==> config.mk <==
export PLATFORM = ihp-sg13g2
export DESIGN_NAME = countdown_preset_ctrl
export DESIGN_NICKNAME = d
export VERILOG_FILES = /design/src/rtl/countdown_pkg.sv /design/src/rtl/btn_debounce.sv /design/src/rtl/countdown_preset_ctrl.sv
export SDC_FILE = /design/constraint.sdc
export NUM_CORES = 1
export LEC_CHECK = 0
export BUFFER_PORTS_ARGS = -buffer_cell sg13g2_buf_2
export CAP_MARGIN = 5
export CELL_PAD_IN_SITES_DETAIL_PLACEMENT = 1
export CELL_PAD_IN_SITES_GLOBAL_PLACEMENT = 2
export CORE_ASPECT_RATIO = 1.25
export CORE_MARGIN = 20
export CORE_UTILIZATION = 35
export CTS_CLUSTER_SIZE = 5
export DETAILED_ROUTE_END_ITERATION = 12
export GPL_TIMING_DRIVEN = 0
export PLACE_DENSITY = 0.66
export SYNTH_ARGS = -nofsm -noshare
export SYNTH_HDL_FRONTEND = slang
export SYNTH_SLANG_ARGS = --single-unit
==> constraint.sdc <==
create_clock -name clock -period 3.1 [get_ports clock]
set_input_delay 0.31 -clock clock [delete_from_list [all_inputs] [get_ports clock]]
set_output_delay 0.31 -clock clock [all_outputs]
set_load 0.005 [all_outputs]
==> src/rtl/countdown_pkg.sv <==
// Types and constants shared by the countdown preset controller, counter and display blocks.
// BCD digits are 4 bits wide; the units digit always runs 0..9.
package countdown_pkg;

  typedef enum logic [2:0] {SET_H, SET_L, LOAD, RUN, PAUSE} state_t;

  typedef logic [3:0] bcd_t;

  localparam bcd_t BCD_MAX_L = 4'd9;

  // Using >= keeps an out-of-range digit from running on past max.
  function automatic bcd_t bcd_inc(input bcd_t d, input bcd_t max);
    return (d >= max) ? 4'd0 : d + 4'd1;
  endfunction

endpackage

==> src/rtl/btn_debounce.sv <==
// Push-button conditioner: 2-FF synchronizer, stability counter and a one-cycle press pulse.
// A new level is accepted after DB_LIMIT consecutive samples that differ from the current one.
module btn_debounce #(
  parameter int DB_LIMIT = 1_000_000,
  parameter int DB_CNT_W = 20
) (
  input  logic clock,
  input  logic reset,
  input  logic raw,
  output logic pulse
);

  localparam logic [DB_CNT_W-1:0] CNT_TOP = DB_CNT_W'(DB_LIMIT - 1);

  logic                sync_a;
  logic                sync_b;
  logic                level;
  logic [DB_CNT_W-1:0] cnt;

  always_ff @(posedge clock) begin
    if (reset) begin
      sync_a <= 1'b0;
      sync_b <= 1'b0;
      level  <= 1'b0;
      cnt    <= '0;
      pulse  <= 1'b0;
    end else begin
      sync_a <= raw;
      sync_b <= sync_a;
      pulse  <= 1'b0;
      if (sync_b == level) begin
        cnt <= '0;
      end else if (cnt == CNT_TOP) begin
        level <= sync_b;
        cnt   <= '0;
        // Only the press edge is reported; releases are accepted silently.
        pulse <= sync_b;
      end else begin
        cnt <= cnt + DB_CNT_W'(1);
      end
    end
  end

endmodule

==> src/rtl/countdown_preset_ctrl.sv <==
// Operator front end of the countdown: debounced buttons edit a BCD preset and drive the
// counter's load/run controls; the counter's done flag returns the FSM to editing.
//
//   state | meaning
//   SET_H | editing tens digit
//   SET_L | editing units digit
//   LOAD  | one-cycle load pulse to the counter
//   RUN   | counter enabled
//   PAUSE | counter held, resume or abort
module countdown_preset_ctrl
  import countdown_pkg::*;
#(
  parameter int   DB_LIMIT  = 1_000_000,
  parameter int   DB_CNT_W  = 20,
  parameter bcd_t MAX_H     = 4'd5,
  parameter bcd_t DEFAULT_H = 4'd5,
  parameter bcd_t DEFAULT_L = 4'd9
) (
  input  logic clock,
  input  logic reset,
  input  logic btn_mode,
  input  logic btn_inc,
  input  logic btn_start,
  input  logic done,
  output bcd_t preset_h,
  output bcd_t preset_l,
  output logic load,
  output logic run,
  output logic edit_h,
  output logic edit_l
);

  logic   mode_p;
  logic   inc_p;
  logic   start_p;
  logic   done_q;
  logic   done_rise;
  logic   preset_zero;
  state_t state;
  state_t state_nx;
  bcd_t   h_nx;
  bcd_t   l_nx;

  btn_debounce #(.DB_LIMIT(DB_LIMIT), .DB_CNT_W(DB_CNT_W)) u_db_mode (
    .clock(clock), .reset(reset), .raw(btn_mode), .pulse(mode_p)
  );

  btn_debounce #(.DB_LIMIT(DB_LIMIT), .DB_CNT_W(DB_CNT_W)) u_db_inc (
    .clock(clock), .reset(reset), .raw(btn_inc), .pulse(inc_p)
  );

  btn_debounce #(.DB_LIMIT(DB_LIMIT), .DB_CNT_W(DB_CNT_W)) u_db_start (
    .clock(clock), .reset(reset), .raw(btn_start), .pulse(start_p)
  );

  // done may be a level; only its first high cycle counts as an event.
  always_ff @(posedge clock) begin
    if (reset) done_q <= 1'b0;
    else       done_q <= done;
  end

  assign done_rise   = done & ~done_q;
  assign preset_zero = (preset_h == 4'd0) && (preset_l == 4'd0);

  always_comb begin
    state_nx = state;
    h_nx     = preset_h;
    l_nx     = preset_l;
    case (state)
      SET_H: begin
        if (start_p) begin
          if (!preset_zero) state_nx = LOAD;
        end else if (mode_p) begin
          state_nx = SET_L;
        end else if (inc_p) begin
          h_nx = bcd_inc(preset_h, MAX_H);
        end
      end
      SET_L: begin
        if (start_p) begin
          if (!preset_zero) state_nx = LOAD;
        end else if (mode_p) begin
          state_nx = SET_H;
        end else if (inc_p) begin
          l_nx = bcd_inc(preset_l, BCD_MAX_L);
        end
      end
      LOAD: state_nx = RUN;
      RUN: begin
        if (done_rise)    state_nx = SET_H;
        else if (start_p) state_nx = PAUSE;
      end
      PAUSE: begin
        if (done_rise)    state_nx = SET_H;
        else if (start_p) state_nx = RUN;
        else if (mode_p)  state_nx = SET_H;
      end
      default: state_nx = SET_H;
    endcase
  end

  // Outputs are registered from the next state so they line up with the state register.
  always_ff @(posedge clock) begin
    if (reset) begin
      state    <= SET_H;
      preset_h <= DEFAULT_H;
      preset_l <= DEFAULT_L;
      load     <= 1'b0;
      run      <= 1'b0;
      edit_h   <= 1'b1;
      edit_l   <= 1'b0;
    end else begin
      state    <= state_nx;
      preset_h <= h_nx;
      preset_l <= l_nx;
      load     <= (state_nx == LOAD);
      run      <= (state_nx == RUN);
      edit_h   <= (state_nx == SET_H);
      edit_l   <= (state_nx == SET_L);
    end
  end

endmodule

==> results of run 1 <==
==> metal layers <==
| metal | wire, um | share of wire |
|---|---|---|
| Metal3 | 5500 | 0.39 |
| Metal4 | 86 | 0.0061 |
| Metal5 | 0 | 0 |
| Metal2 | 8530 | 0.60 |
==> flip-flops by register name, summed over array words and instances, names as in the netlist, 3 cells and up <==
signal          count
preset_l            4
state               3
u_db_inc.cnt       20
u_db_mode.cnt      20
preset_h            3
u_db_start.cnt     20
==> metrics by stage <==
step / hold WS (ns) / worst slack (ns) / total power [mW]
after floorplan: 0.246 / 1.90 / 1.55
after global placement: 0.264 / 1.71 / 1.56
after detailed placement: 0.269 / 1.49 / 1.56
after CTS: 0.143 / 1.48 / 2.72
after global routing: 0.149 / 1.40 / 2.77
final: 0.164 / 1.55 / 2.70
==> power groups by stage <==
stage	sequential (mW)	combinational (mW)	clock (mW)
finish	1.52	0.0339	1.14
global placement	1.53	0.0309	0
detailed placement	1.53	0.0333	0
global route	1.52	0.0397	1.21
floorplan	1.53	0.0239	0
CTS	1.52	0.0333	1.17
==> path summary, 6_finish.rpt <==
kind                                     endpoint               start  slack (ns)
worst min-delay path              u_db_inc.sync_a             btn_inc        0.16
worst min register to register    u_db_inc.sync_b     u_db_inc.sync_a        0.28
worst max register to register  u_db_start.cnt[6]  u_db_start.cnt[14]        1.55
worst max-delay path            u_db_start.cnt[6]  u_db_start.cnt[14]        1.55
==> placed cells by master (no fill, tap or decap), drive strengths merged, types with 8 or more instances in the layout <==
master | netlist | final
and3 | 8 | 8
nor2b | 19 | 19
inv | 27 | 36
buf | 45 | 94
mux2 | 11 | 11
nor2 | 35 | 35
xnor2 | 32 | 32
tiehi | 1 | 87
nand3 | 21 | 21
nand4 | 22 | 22
nand2 | 17 | 17
nor3 | 60 | 60
xor2 | 17 | 17
dfrbpq | 87 | 87
nand2b | 8 | 8
o21ai | 8 | 8
and2 | 8 | 8
nor4 | 31 | 31
==> synth_stat cells (11+ instances only) <==
library cell,n
dfrbpq_1,87
nor3_1,58
nor2_1,35
xnor2_1,32
inv_1,27
nor4_1,26
buf_1,24
nand4_1,22
nand3_1,21
nor2b_1,19
nand2_1,17
xor2_1,17
buf_2,12
mux2_1,11
==> layout make-up <==
type	instances	area share
Sequential cell	87	0.425
Multi-Input combinational cell	325	0.348
Clock buffer	17	0.0748
Tie cell	88	0.0637
Buffer	45	0.0431
Timing Repair Buffer	32	0.0259
Inverter	27	0.0147
Clock inverter	9	0.00489
==> kinds of logic after synthesis <==
kind of cell | Yosys count | share of synthesized area
buffers and inverters | 72 | 0.0694
muxes | 11 | 0.0239
and+or+nand+nor | 242 | 0.280
other | 2 | 0.00174
AOI/OAI and AO/OA | 23 | 0.0289
DFF | 87 | 0.511
xor gates and xnor gates | 49 | 0.0853
==> critical path: stages, from the launching register on <==
cell	delay, ns
dfrbpq_1	0.23
nor2b_1	0.13
nand4_1	0.19
nor4_2	0.43
buf_8	0.18
buf_1	0.17
nor3_1	0.08
==> results.json, run 1 <==
{
  "cts_tree": "built",
  "grt_pass1_vias": 3724,
  "yosysTopAreaCell": "dfrbpq_1",
  "multi_input_area_um2": 3490,
  "utilization": 0.437,
  "nNetsFinal": 629,
  "relSlewSlack": 0.817,
  "reg2regPathDepth": 6,
  "die_x_um": 178,
  "diodes": 0,
  "cellLeakagePower_nw": 795,
  "ys_seq_elements": 87,
  "clkPwrFrac": 0.425,
  "antenna_found_initial": 0,
  "dpl-instance-area_um2": 9220,
  "drc": 0,
  "violations": "fanout limit",
  "yosys-top-cells-area": "dfrbpq_1 51%, nor3_1 6.3%, xnor2_1 5.6%, nor4_1 3.4%, nor2_1 3.0%",
  "synth_cells": 486,
  "max_slew.worst_pin.slew_ns": 0.458,
  "io_pins": 18,
  "rows": 44,
  "cts_setup_buffers": 0,
  "required_ns": 3.27,
  "use_metal3": 0.0752,
  "metal4_usage": 0,
  "status": "complete, but fails checks",
  "netlist_area_um2": 8340,
  "report.final.slew_viol_count": 0,
  "ys_types": 33,
  "clk_latency_ns": 0.30,
  "cts.sinks": 87,
  "p_seq_frac": 0.563,
  "period_share": 0.500,
  "clock_skew_ns": 0.00445,
  "grt-busiest-layer": "Metal2",
  "startpoint_type": "register",
  "dp_cells": 604,
  "start_util": 0.364,
  "syn_area_per_cell_um2": 17.2,
  "combPwrFrac": 0.013,
  "layout-drive-gt1-share": 0.0952,
  "worstPathArrival_ns": 1.72,
  "routedWlPerCell_um": 22.4,
  "synth_top_area_share": 0.511,
  "port_buffers": 15,
  "place.gp.congestion": 0.457,
  "dp_hpwl_um": 10600,
  "holdPathStages": 2,
  "ys.flop_type": "dfrbpq_1",
  "sw_frac_of_total": 0.145,
  "vdd_drop_max_mv": 5.63,
  "cts_made_buffers": 17,
  "crit_fanout": 8,
  "wl_um": 14100,
  "maxCapViolations": 0,
  "clock_tree.buffer_depth": 2,
  "final.setup.tns_ns": 0,
  "grt_max_degree": 17,
  "p_switching_uw": 390,
  "design_area_um2": 10000,
  "finalNonFillerCells": 630,
  "cts_resized": 0,
  "die_area_um2": 37900,
  "yosys_warnings": 1,
  "grt_pass1_wl_um": 23100,
  "endpoint_kind": "register",
  "p_int_mw": 2.30,
  "ant_nets": 0,
  "n_fill_cell": 1590,
  "htree_num_levels": 4,
  "drt_iter0_markers": 159,
  "yosysSeqAreaShare": 0.511,
  "clock-root-buffer": "buf_8",
  "seqCellArea_um2": 4260,
  "globalRoutemetal2Util": 0.145,
  "holdBufCountCts": 0,
  "cellPowerDensity_nw_per_um2": 269,
  "dr.pass1.iters": 4,
  "setup_viol": 0,
  "clk_pin_slew_ns": 0.03,
  "fp.coreArea_um2": 22900,
  "hp-class": "input port to register",
  "area_growth_pct": 20.2,
  "track_usage": 0.0531,
  "grt_overflow": 0,
  "n_tap_cell": 0,
  "finalCriticalPeriod_ns": 1.55,
  "vias_per_cell": 5.57,
  "critPathKind": "register to register",
  "rsz0062_at_grt": "false",
  "via_count": 3507,
  "drv_fanout": 1,
  "max_freq_mhz": 645,
  "fp.dieH_um": 213,
  "hold_viol": 0
}
Power figures use the tool's default switching activity.
==> run 2, diff against run 1 <==
==> constraint.sdc (replaced) <==
create_clock -name clock -period 1.55 [get_ports clock]
set_input_delay 0.155 -clock clock [delete_from_list [all_inputs] [get_ports clock]]
set_output_delay 0.155 -clock clock [all_outputs]
set_load 0.005 [all_outputs]
==> results.json, run 2 (same netlist as run 1, synthesis figures left out) <==
{
  "status": "complete, but fails checks",
  "violations": "fanout limit",
  "fp.coreArea_um2": 22900,
  "setup_viol": 0,
  "cts_made_buffers": 17,
  "start_util": 0.364,
  "fp.dieH_um": 213,
  "reg2regPathDepth": 8,
  "report.final.slew_viol_count": 0,
  "die_x_um": 178,
  "ff2ff_setup_slack_ns": 0.13,
  "final.setup.tns_ns": 0,
  "routedWlPerCell_um": 22.3,
  "ant_nets": 0,
  "layout-drive-gt1-share": 0.102,
  "startpoint_type": "register",
  "finalCriticalPeriod_ns": 1.42,
  "grt-busiest-layer": "Metal2",
  "endpoint_kind": "register",
  "r2r_start": "u_db_inc.cnt[0]",
  "reg_top3": "u_db_inc.cnt x20, u_db_mode.cnt x20, u_db_start.cnt x20",
  "port_buffers": 15,
  "clk_pin_slew_ns": 0.03,
  "drc": 0,
  "cellLeakagePower_nw": 791,
  "worstPathArrival_ns": 1.60,
  "antenna_found_initial": 0,
  "diodes": 0,
  "drv_fanout": 1,
  "rows": 44,
  "vdd_drop_max_mv": 11.3,
  "cellPowerDensity_nw_per_um2": 535,
  "hold_viol": 0,
  "use_metal3": 0.0754,
  "required_ns": 1.73,
  "relSlewSlack": 0.868,
  "grt_overflow": 0,
  "maxCapViolations": 0,
  "hold_end": "u_db_mode.sync_a",
  "place.gp.congestion": 0.457,
  "period_share": 0.915,
  "grt_max_degree": 17,
  "critPathKind": "register to register",
  "die_area_um2": 37900,
  "dr.pass1.iters": 4,
  "dp_slack_ns": -0.0605,
  "area_growth_pct": 20.9,
  "dp_cells": 604,
  "clock_tree.buffer_depth": 2,
  "metal4_usage": 0,
  "hp-class": "input port to register",
  "clock-root-buffer": "buf_8",
  "via_count": 3513,
  "finalNonFillerCells": 635,
  "cts.sinks": 87,
  "grt_pass1_wl_um": 23100,
  "fin_ws_ns": 0.131,
  "track_usage": 0.0532,
  "worstHoldStart": "btn_mode",
  "max_freq_mhz": 705,
  "io_pins": 18,
  "n_tap_cell": 0,
  "nNetsFinal": 634,
  "wl_um": 14200,
  "clk_latency_ns": 0.30,
  "final_cell_mix": "87 x dfrbpq_1, 87 x tiehi, 58 x nor3_1, 39 x buf_1, 36 x inv_1",
  "grt_pass1_vias": 3735,
  "reg2reg_to": "u_db_inc.level",
  "cts_tree": "built",
  "holdPathStages": 2,
  "htree_num_levels": 4,
  "drt_iter0_markers": 154,
  "clock_skew_ns": 0.00464,
  "dp_hpwl_um": 10600,
  "rsz0062_at_grt": "false",
  "vias_per_cell": 5.53,
  "crit_fanout": 8,
  "max_slew.worst_pin.slew_ns": 0.332,
  "globalRoutemetal2Util": 0.145
}
[run 2: final cells by class]
class                           instances  area [um^2]
Buffer                                 45          432
Multi-Input combinational cell        325         3490
Tie cell                               88          639
Clock buffer                           17          749
Timing Repair Buffer                   37          323
Fill cell                            1589        12800
Sequential cell                        87         4260
Inverter                               27          147
Clock inverter                          9         49.0
[run 2: timing repair]
item	CTS	global route
hold buffers	1	1
endpoints found under the setup margin	8	7
endpoints found under the hold margin	1	1
pin swaps	1	2
setup buffers	1	2
gates resized for setup	0	4
[run 2: where the power goes]
group	internal (mW)	total, mW	switching [mW]
clock network	1.56	2.29	0.725
logic	0.0204	0.0708	0.0503
registers	3.03	3.03	0.00304
[run 2: worst max-delay path: stages (launching register included)]
cell	delay, ns
dfrbpq_1	0.19
buf_8	0.08
and4_1	0.15
buf_2	0.10
nand3_1	0.15
nor4_2	0.19
buf_4	0.14
buf_2	0.13
mux2_1	0.18
[run 2: per-stage QoR]
| step | hold WS (ns) | total power, mW | util | cell area (um^2) |
|---|---|---|---|---|
| floorplan | 0.245 | 3.11 | - | 8960 |
| global placement | 0.264 | 3.12 | 0.397 | 9100 |
| detailed placement | 0.269 | 3.13 | 0.403 | 9220 |
| CTS | 0.00158 | 5.45 | 0.438 | 10000 |
| global route | 0.00163 | 5.54 | 0.440 | 10100 |
| finish | 0.0173 | 5.39 | 0.440 | 10100 |
[run 2: worst max-delay path by stage]
stage / to / startpoint / cells after the start / slack (ns)
6_report: u_db_inc.level / u_db_inc.cnt[0] / 8 / 0.13
5_1_grt: u_db_inc.cnt[18] / u_db_inc.cnt[6] / 6 / 0.007
4_1_cts: u_db_inc.level / u_db_inc.cnt[0] / 8 / 0.03
3_5_place_dp: u_db_start.cnt[12] / u_db_start.cnt[14] / 6 / -0.06
3_3_place_gp: u_db_start.cnt[12] / u_db_start.cnt[14] / 5 / 0.16
2_1_floorplan: u_db_inc.level / u_db_inc.cnt[0] / 7 / 0.35
[run 2: metal layers]
layer	wire length, um	up-vias
Metal1	-	1940
Metal2	8570	1563
Metal3	5530	10
Metal4	73	0
Metal5	0	-
==> run 3, diff against run 2 <==
--- a/config.mk
+++ b/config.mk
@@ -5,6 +5,7 @@
 export SDC_FILE = /design/constraint.sdc
 export NUM_CORES = 1
 export LEC_CHECK = 0
+export ABC_AREA = 1
 export BUFFER_PORTS_ARGS = -buffer_cell sg13g2_buf_2
 export CAP_MARGIN = 5
 export CELL_PAD_IN_SITES_DETAIL_PLACEMENT = 1
@@ -15,7 +16,7 @@
 export CTS_CLUSTER_SIZE = 5
 export DETAILED_ROUTE_END_ITERATION = 12
 export GPL_TIMING_DRIVEN = 0
-export PLACE_DENSITY = 0.66
+export PLACE_DENSITY = 0.68
 export SYNTH_ARGS = -nofsm -noshare
 export SYNTH_HDL_FRONTEND = slang
 export SYNTH_SLANG_ARGS = --single-unit
==> results.json, run 3 <==
{
  "yosys_warnings": 1,
  "synth_top_area_share": 0.589,
  "final.setup.tns_ns": -0.398,
  "post_synth_xor_area_fraction": 0.00602,
  "diodes": 0,
  "cellLeakagePower_nw": 608,
  "ff2ff_setup_slack_ns": -0.11,
  "antenna_found_initial": 0,
  "synthSimpleGateAreaFrac": 0.303,
  "io_pins": 18,
  "relSlewSlack": 0.871,
  "port_buffers": 15,
  "hp-class": "input port to register",
  "design_area_um2": 9740,
  "yosysTopAreaCell": "dfrbpq_1",
  "holdPathStages": 2,
  "syn_area_per_cell_um2": 16.0,
  "drc": 0,
  "cts.sinks": 87,
  "hold_end": "u_db_start.sync_a",
  "area_growth_pct": 34.6,
  "rows": 41,
  "max_slew.worst_pin.slew_ns": 0.322,
  "layout-drive-gt1-share": 0.148,
  "clock_skew_ns": 0.00738,
  "report.final.slew_viol_count": 0,
  "dp_cells": 562,
  "endpoint_kind": "register",
  "yosysMostFrequentCell": "dfrbpq_1",
  "status": "complete, but fails checks",
  "synthTopCellsByCount": "87 x dfrbpq_1, 85 x nor2_1, 71 x inv_1",
  "cellPowerDensity_nw_per_um2": 553,
  "nNetsFinal": 675,
  "cts_tree": "built",
  "place.gp.congestion": 0.468,
  "clock-root-buffer": "buf_8",
  "worstPathArrival_ns": 1.84,
  "power_mw": 5.38,
  "reg2reg_to": "u_db_mode.cnt[16]",
  "ys.flop_type": "dfrbpq_1",
  "startpoint_type": "register",
  "wl_um": 12400,
  "period_share": 1.07,
  "via_count": 3257,
  "drv_fanout": 1,
  "grt_max_degree": 17,
  "reg2regPathDepth": 16,
  "fp.coreArea_um2": 19900,
  "final_cell_mix": "87 x buf_1, 87 x tiehi, 81 x dfrbpq_1, 80 x nor2_1, 77 x inv_1",
  "hold_viol": 0,
  "maxCapViolations": 0,
  "routedWlPerCell_um": 18.3,
  "grt_overflow": 0,
  "cts_made_buffers": 17,
  "vdd_drop_max_mv": 13.4,
  "track_usage": 0.0540,
  "r2r_start": "u_db_mode.cnt[0]",
  "ant_nets": 0,
  "netlist_area_um2": 7240,
  "clk_latency_ns": 0.30,
  "die_x_um": 169,
  "yosysSeqAreaShare": 0.589,
  "grt_pass1_vias": 3593,
  "drt_iter0_markers": 68,
  "htree_num_levels": 4,
  "required_ns": 1.73,
  "vias_per_cell": 4.82,
  "violations": "fanout limit, setup timing",
  "die_area_um2": 33900,
  "n_tap_cell": 0,
  "rsz0062_at_grt": "true",
  "worstHoldStart": "btn_start",
  "clk_pin_slew_ns": 0.03,
  "max_freq_mhz": 602,
  "finalNonFillerCells": 676,
  "yosys-top-cells-area": "dfrbpq_1 59%, nor2_1 8.5%, nor3_1 8.4%, inv_1 5.3%, nand2_1 3.4%",
  "synth_compound_area_frac": 0.0383,
  "synth_cells": 453,
  "grt_pass1_wl_um": 21200,
  "fin_ws_ns": -0.110,
  "yosys-mux-area-fraction": 0,
  "ys_seq_elements": 87,
  "dp_hpwl_um": 8170,
  "reg_top3": "u_db_inc.cnt x20, u_db_mode.cnt x20, u_db_start.cnt x20",
  "crit_fanout": 3,
  "ys_types": 24,
  "clock_tree.buffer_depth": 2,
  "start_util": 0.364,
  "holdWs_ns": 0.0239,
  "synth_comb_area_leader": "simple AND/OR/NAND/NOR gates",
  "dr.pass1.iters": 4,
  "dpl-instance-area_um2": 8060,
  "critPathKind": "register to register",
  "fp.dieH_um": 201,
  "setup_viol": 5,
  "finalCriticalPeriod_ns": 1.66
}
-- run 3: worst max-delay path by stage --
| stage | start | end | slack, ns | depth (start not counted) |
|---|---|---|---|---|
| after detailed placement | u_db_start.cnt[0] | u_db_start.cnt[17] | -0.29 | 10 |
| after CTS | u_db_mode.cnt[0] | u_db_mode.cnt[12] | -0.03 | 19 |
| after global routing | u_db_mode.cnt[0] | u_db_mode.cnt[16] | -0.30 | 16 |
| after floorplan | u_db_mode.cnt[0] | u_db_mode.cnt[17] | 0.09 | 14 |
| after global placement | u_db_start.cnt[0] | u_db_start.cnt[16] | -0.32 | 10 |
| final | u_db_mode.cnt[0] | u_db_mode.cnt[16] | -0.11 | 16 |
-- run 3: power breakdown --
| part | internal [mW] | switching, mW |
|---|---|---|
| registers | 3.03 | 0.00287 |
| logic | 0.0216 | 0.0483 |
| clock network | 1.56 | 0.717 |
| total | 4.61 | 0.768 |
-- run 3: worst max-delay path: stages (launching register included) --
cell	delay, ns
dfrbpq_2	0.19
nand2_2	0.06
nor2b_2	0.07
nand2_2	0.06
nor2b_2	0.06
buf_2	0.09
nand2_2	0.07
nor2b_2	0.07
nand2_2	0.06
nor2_2	0.06
nand4_1	0.15
nor2b_2	0.08
nand3_1	0.15
buf_1	0.12
nor3_2	0.11
buf_1	0.11
nor3_2	0.04
-- run 3: final cells by class --
| class | instances | area, um^2 |
|---|---|---|
| fill | 1414 | 10100 |
| sequential | 87 | 4270 |
| multi-input combinational | 285 | 2660 |
| timing repair buffer | 111 | 924 |
| clock buffer | 17 | 749 |
| tie | 88 | 639 |
| inverter | 71 | 392 |
| buffer | 8 | 59.9 |
| clock inverter | 9 | 49.0 |
-- run 3: logic make-up (layout without fill, tap and decap cells) --
group | after synthesis | count (layout)
buf+inv | 79 | 216
flops | 87 | 87
compound gates | 28 | 28
other cells | 2 | 88
xor+xnor | 3 | 3
simple gates | 254 | 254
-- run 3: per-layer routing --
metal,GRT usage,share of wire,routed length [um]
Metal2,0.153,0.62,7680
Metal3,0.0732,0.37,4640
Metal4,0,0.0068,84
Metal5,0,0,0
-- run 3: through the flow --
stage                     setup slack, ns   util
final                              -0.110  0.490
after global routing               -0.297  0.490
after floorplan                    0.0899      -
after detailed placement           -0.288  0.406
after global placement             -0.317  0.403
after CTS                         -0.0328  0.481
-- run 3: timing repair --
| item | in CTS | in global routing |
|---|---|---|
| endpoints found under the setup margin | 32 | 36 |
| hold buffers | 2 | 1 |
| setup buffers | 81 | 26 |
| resized for setup | 21 | 29 |
| pin swaps | 20 | 29 |
| endpoints found under the hold margin | 2 | 1 |
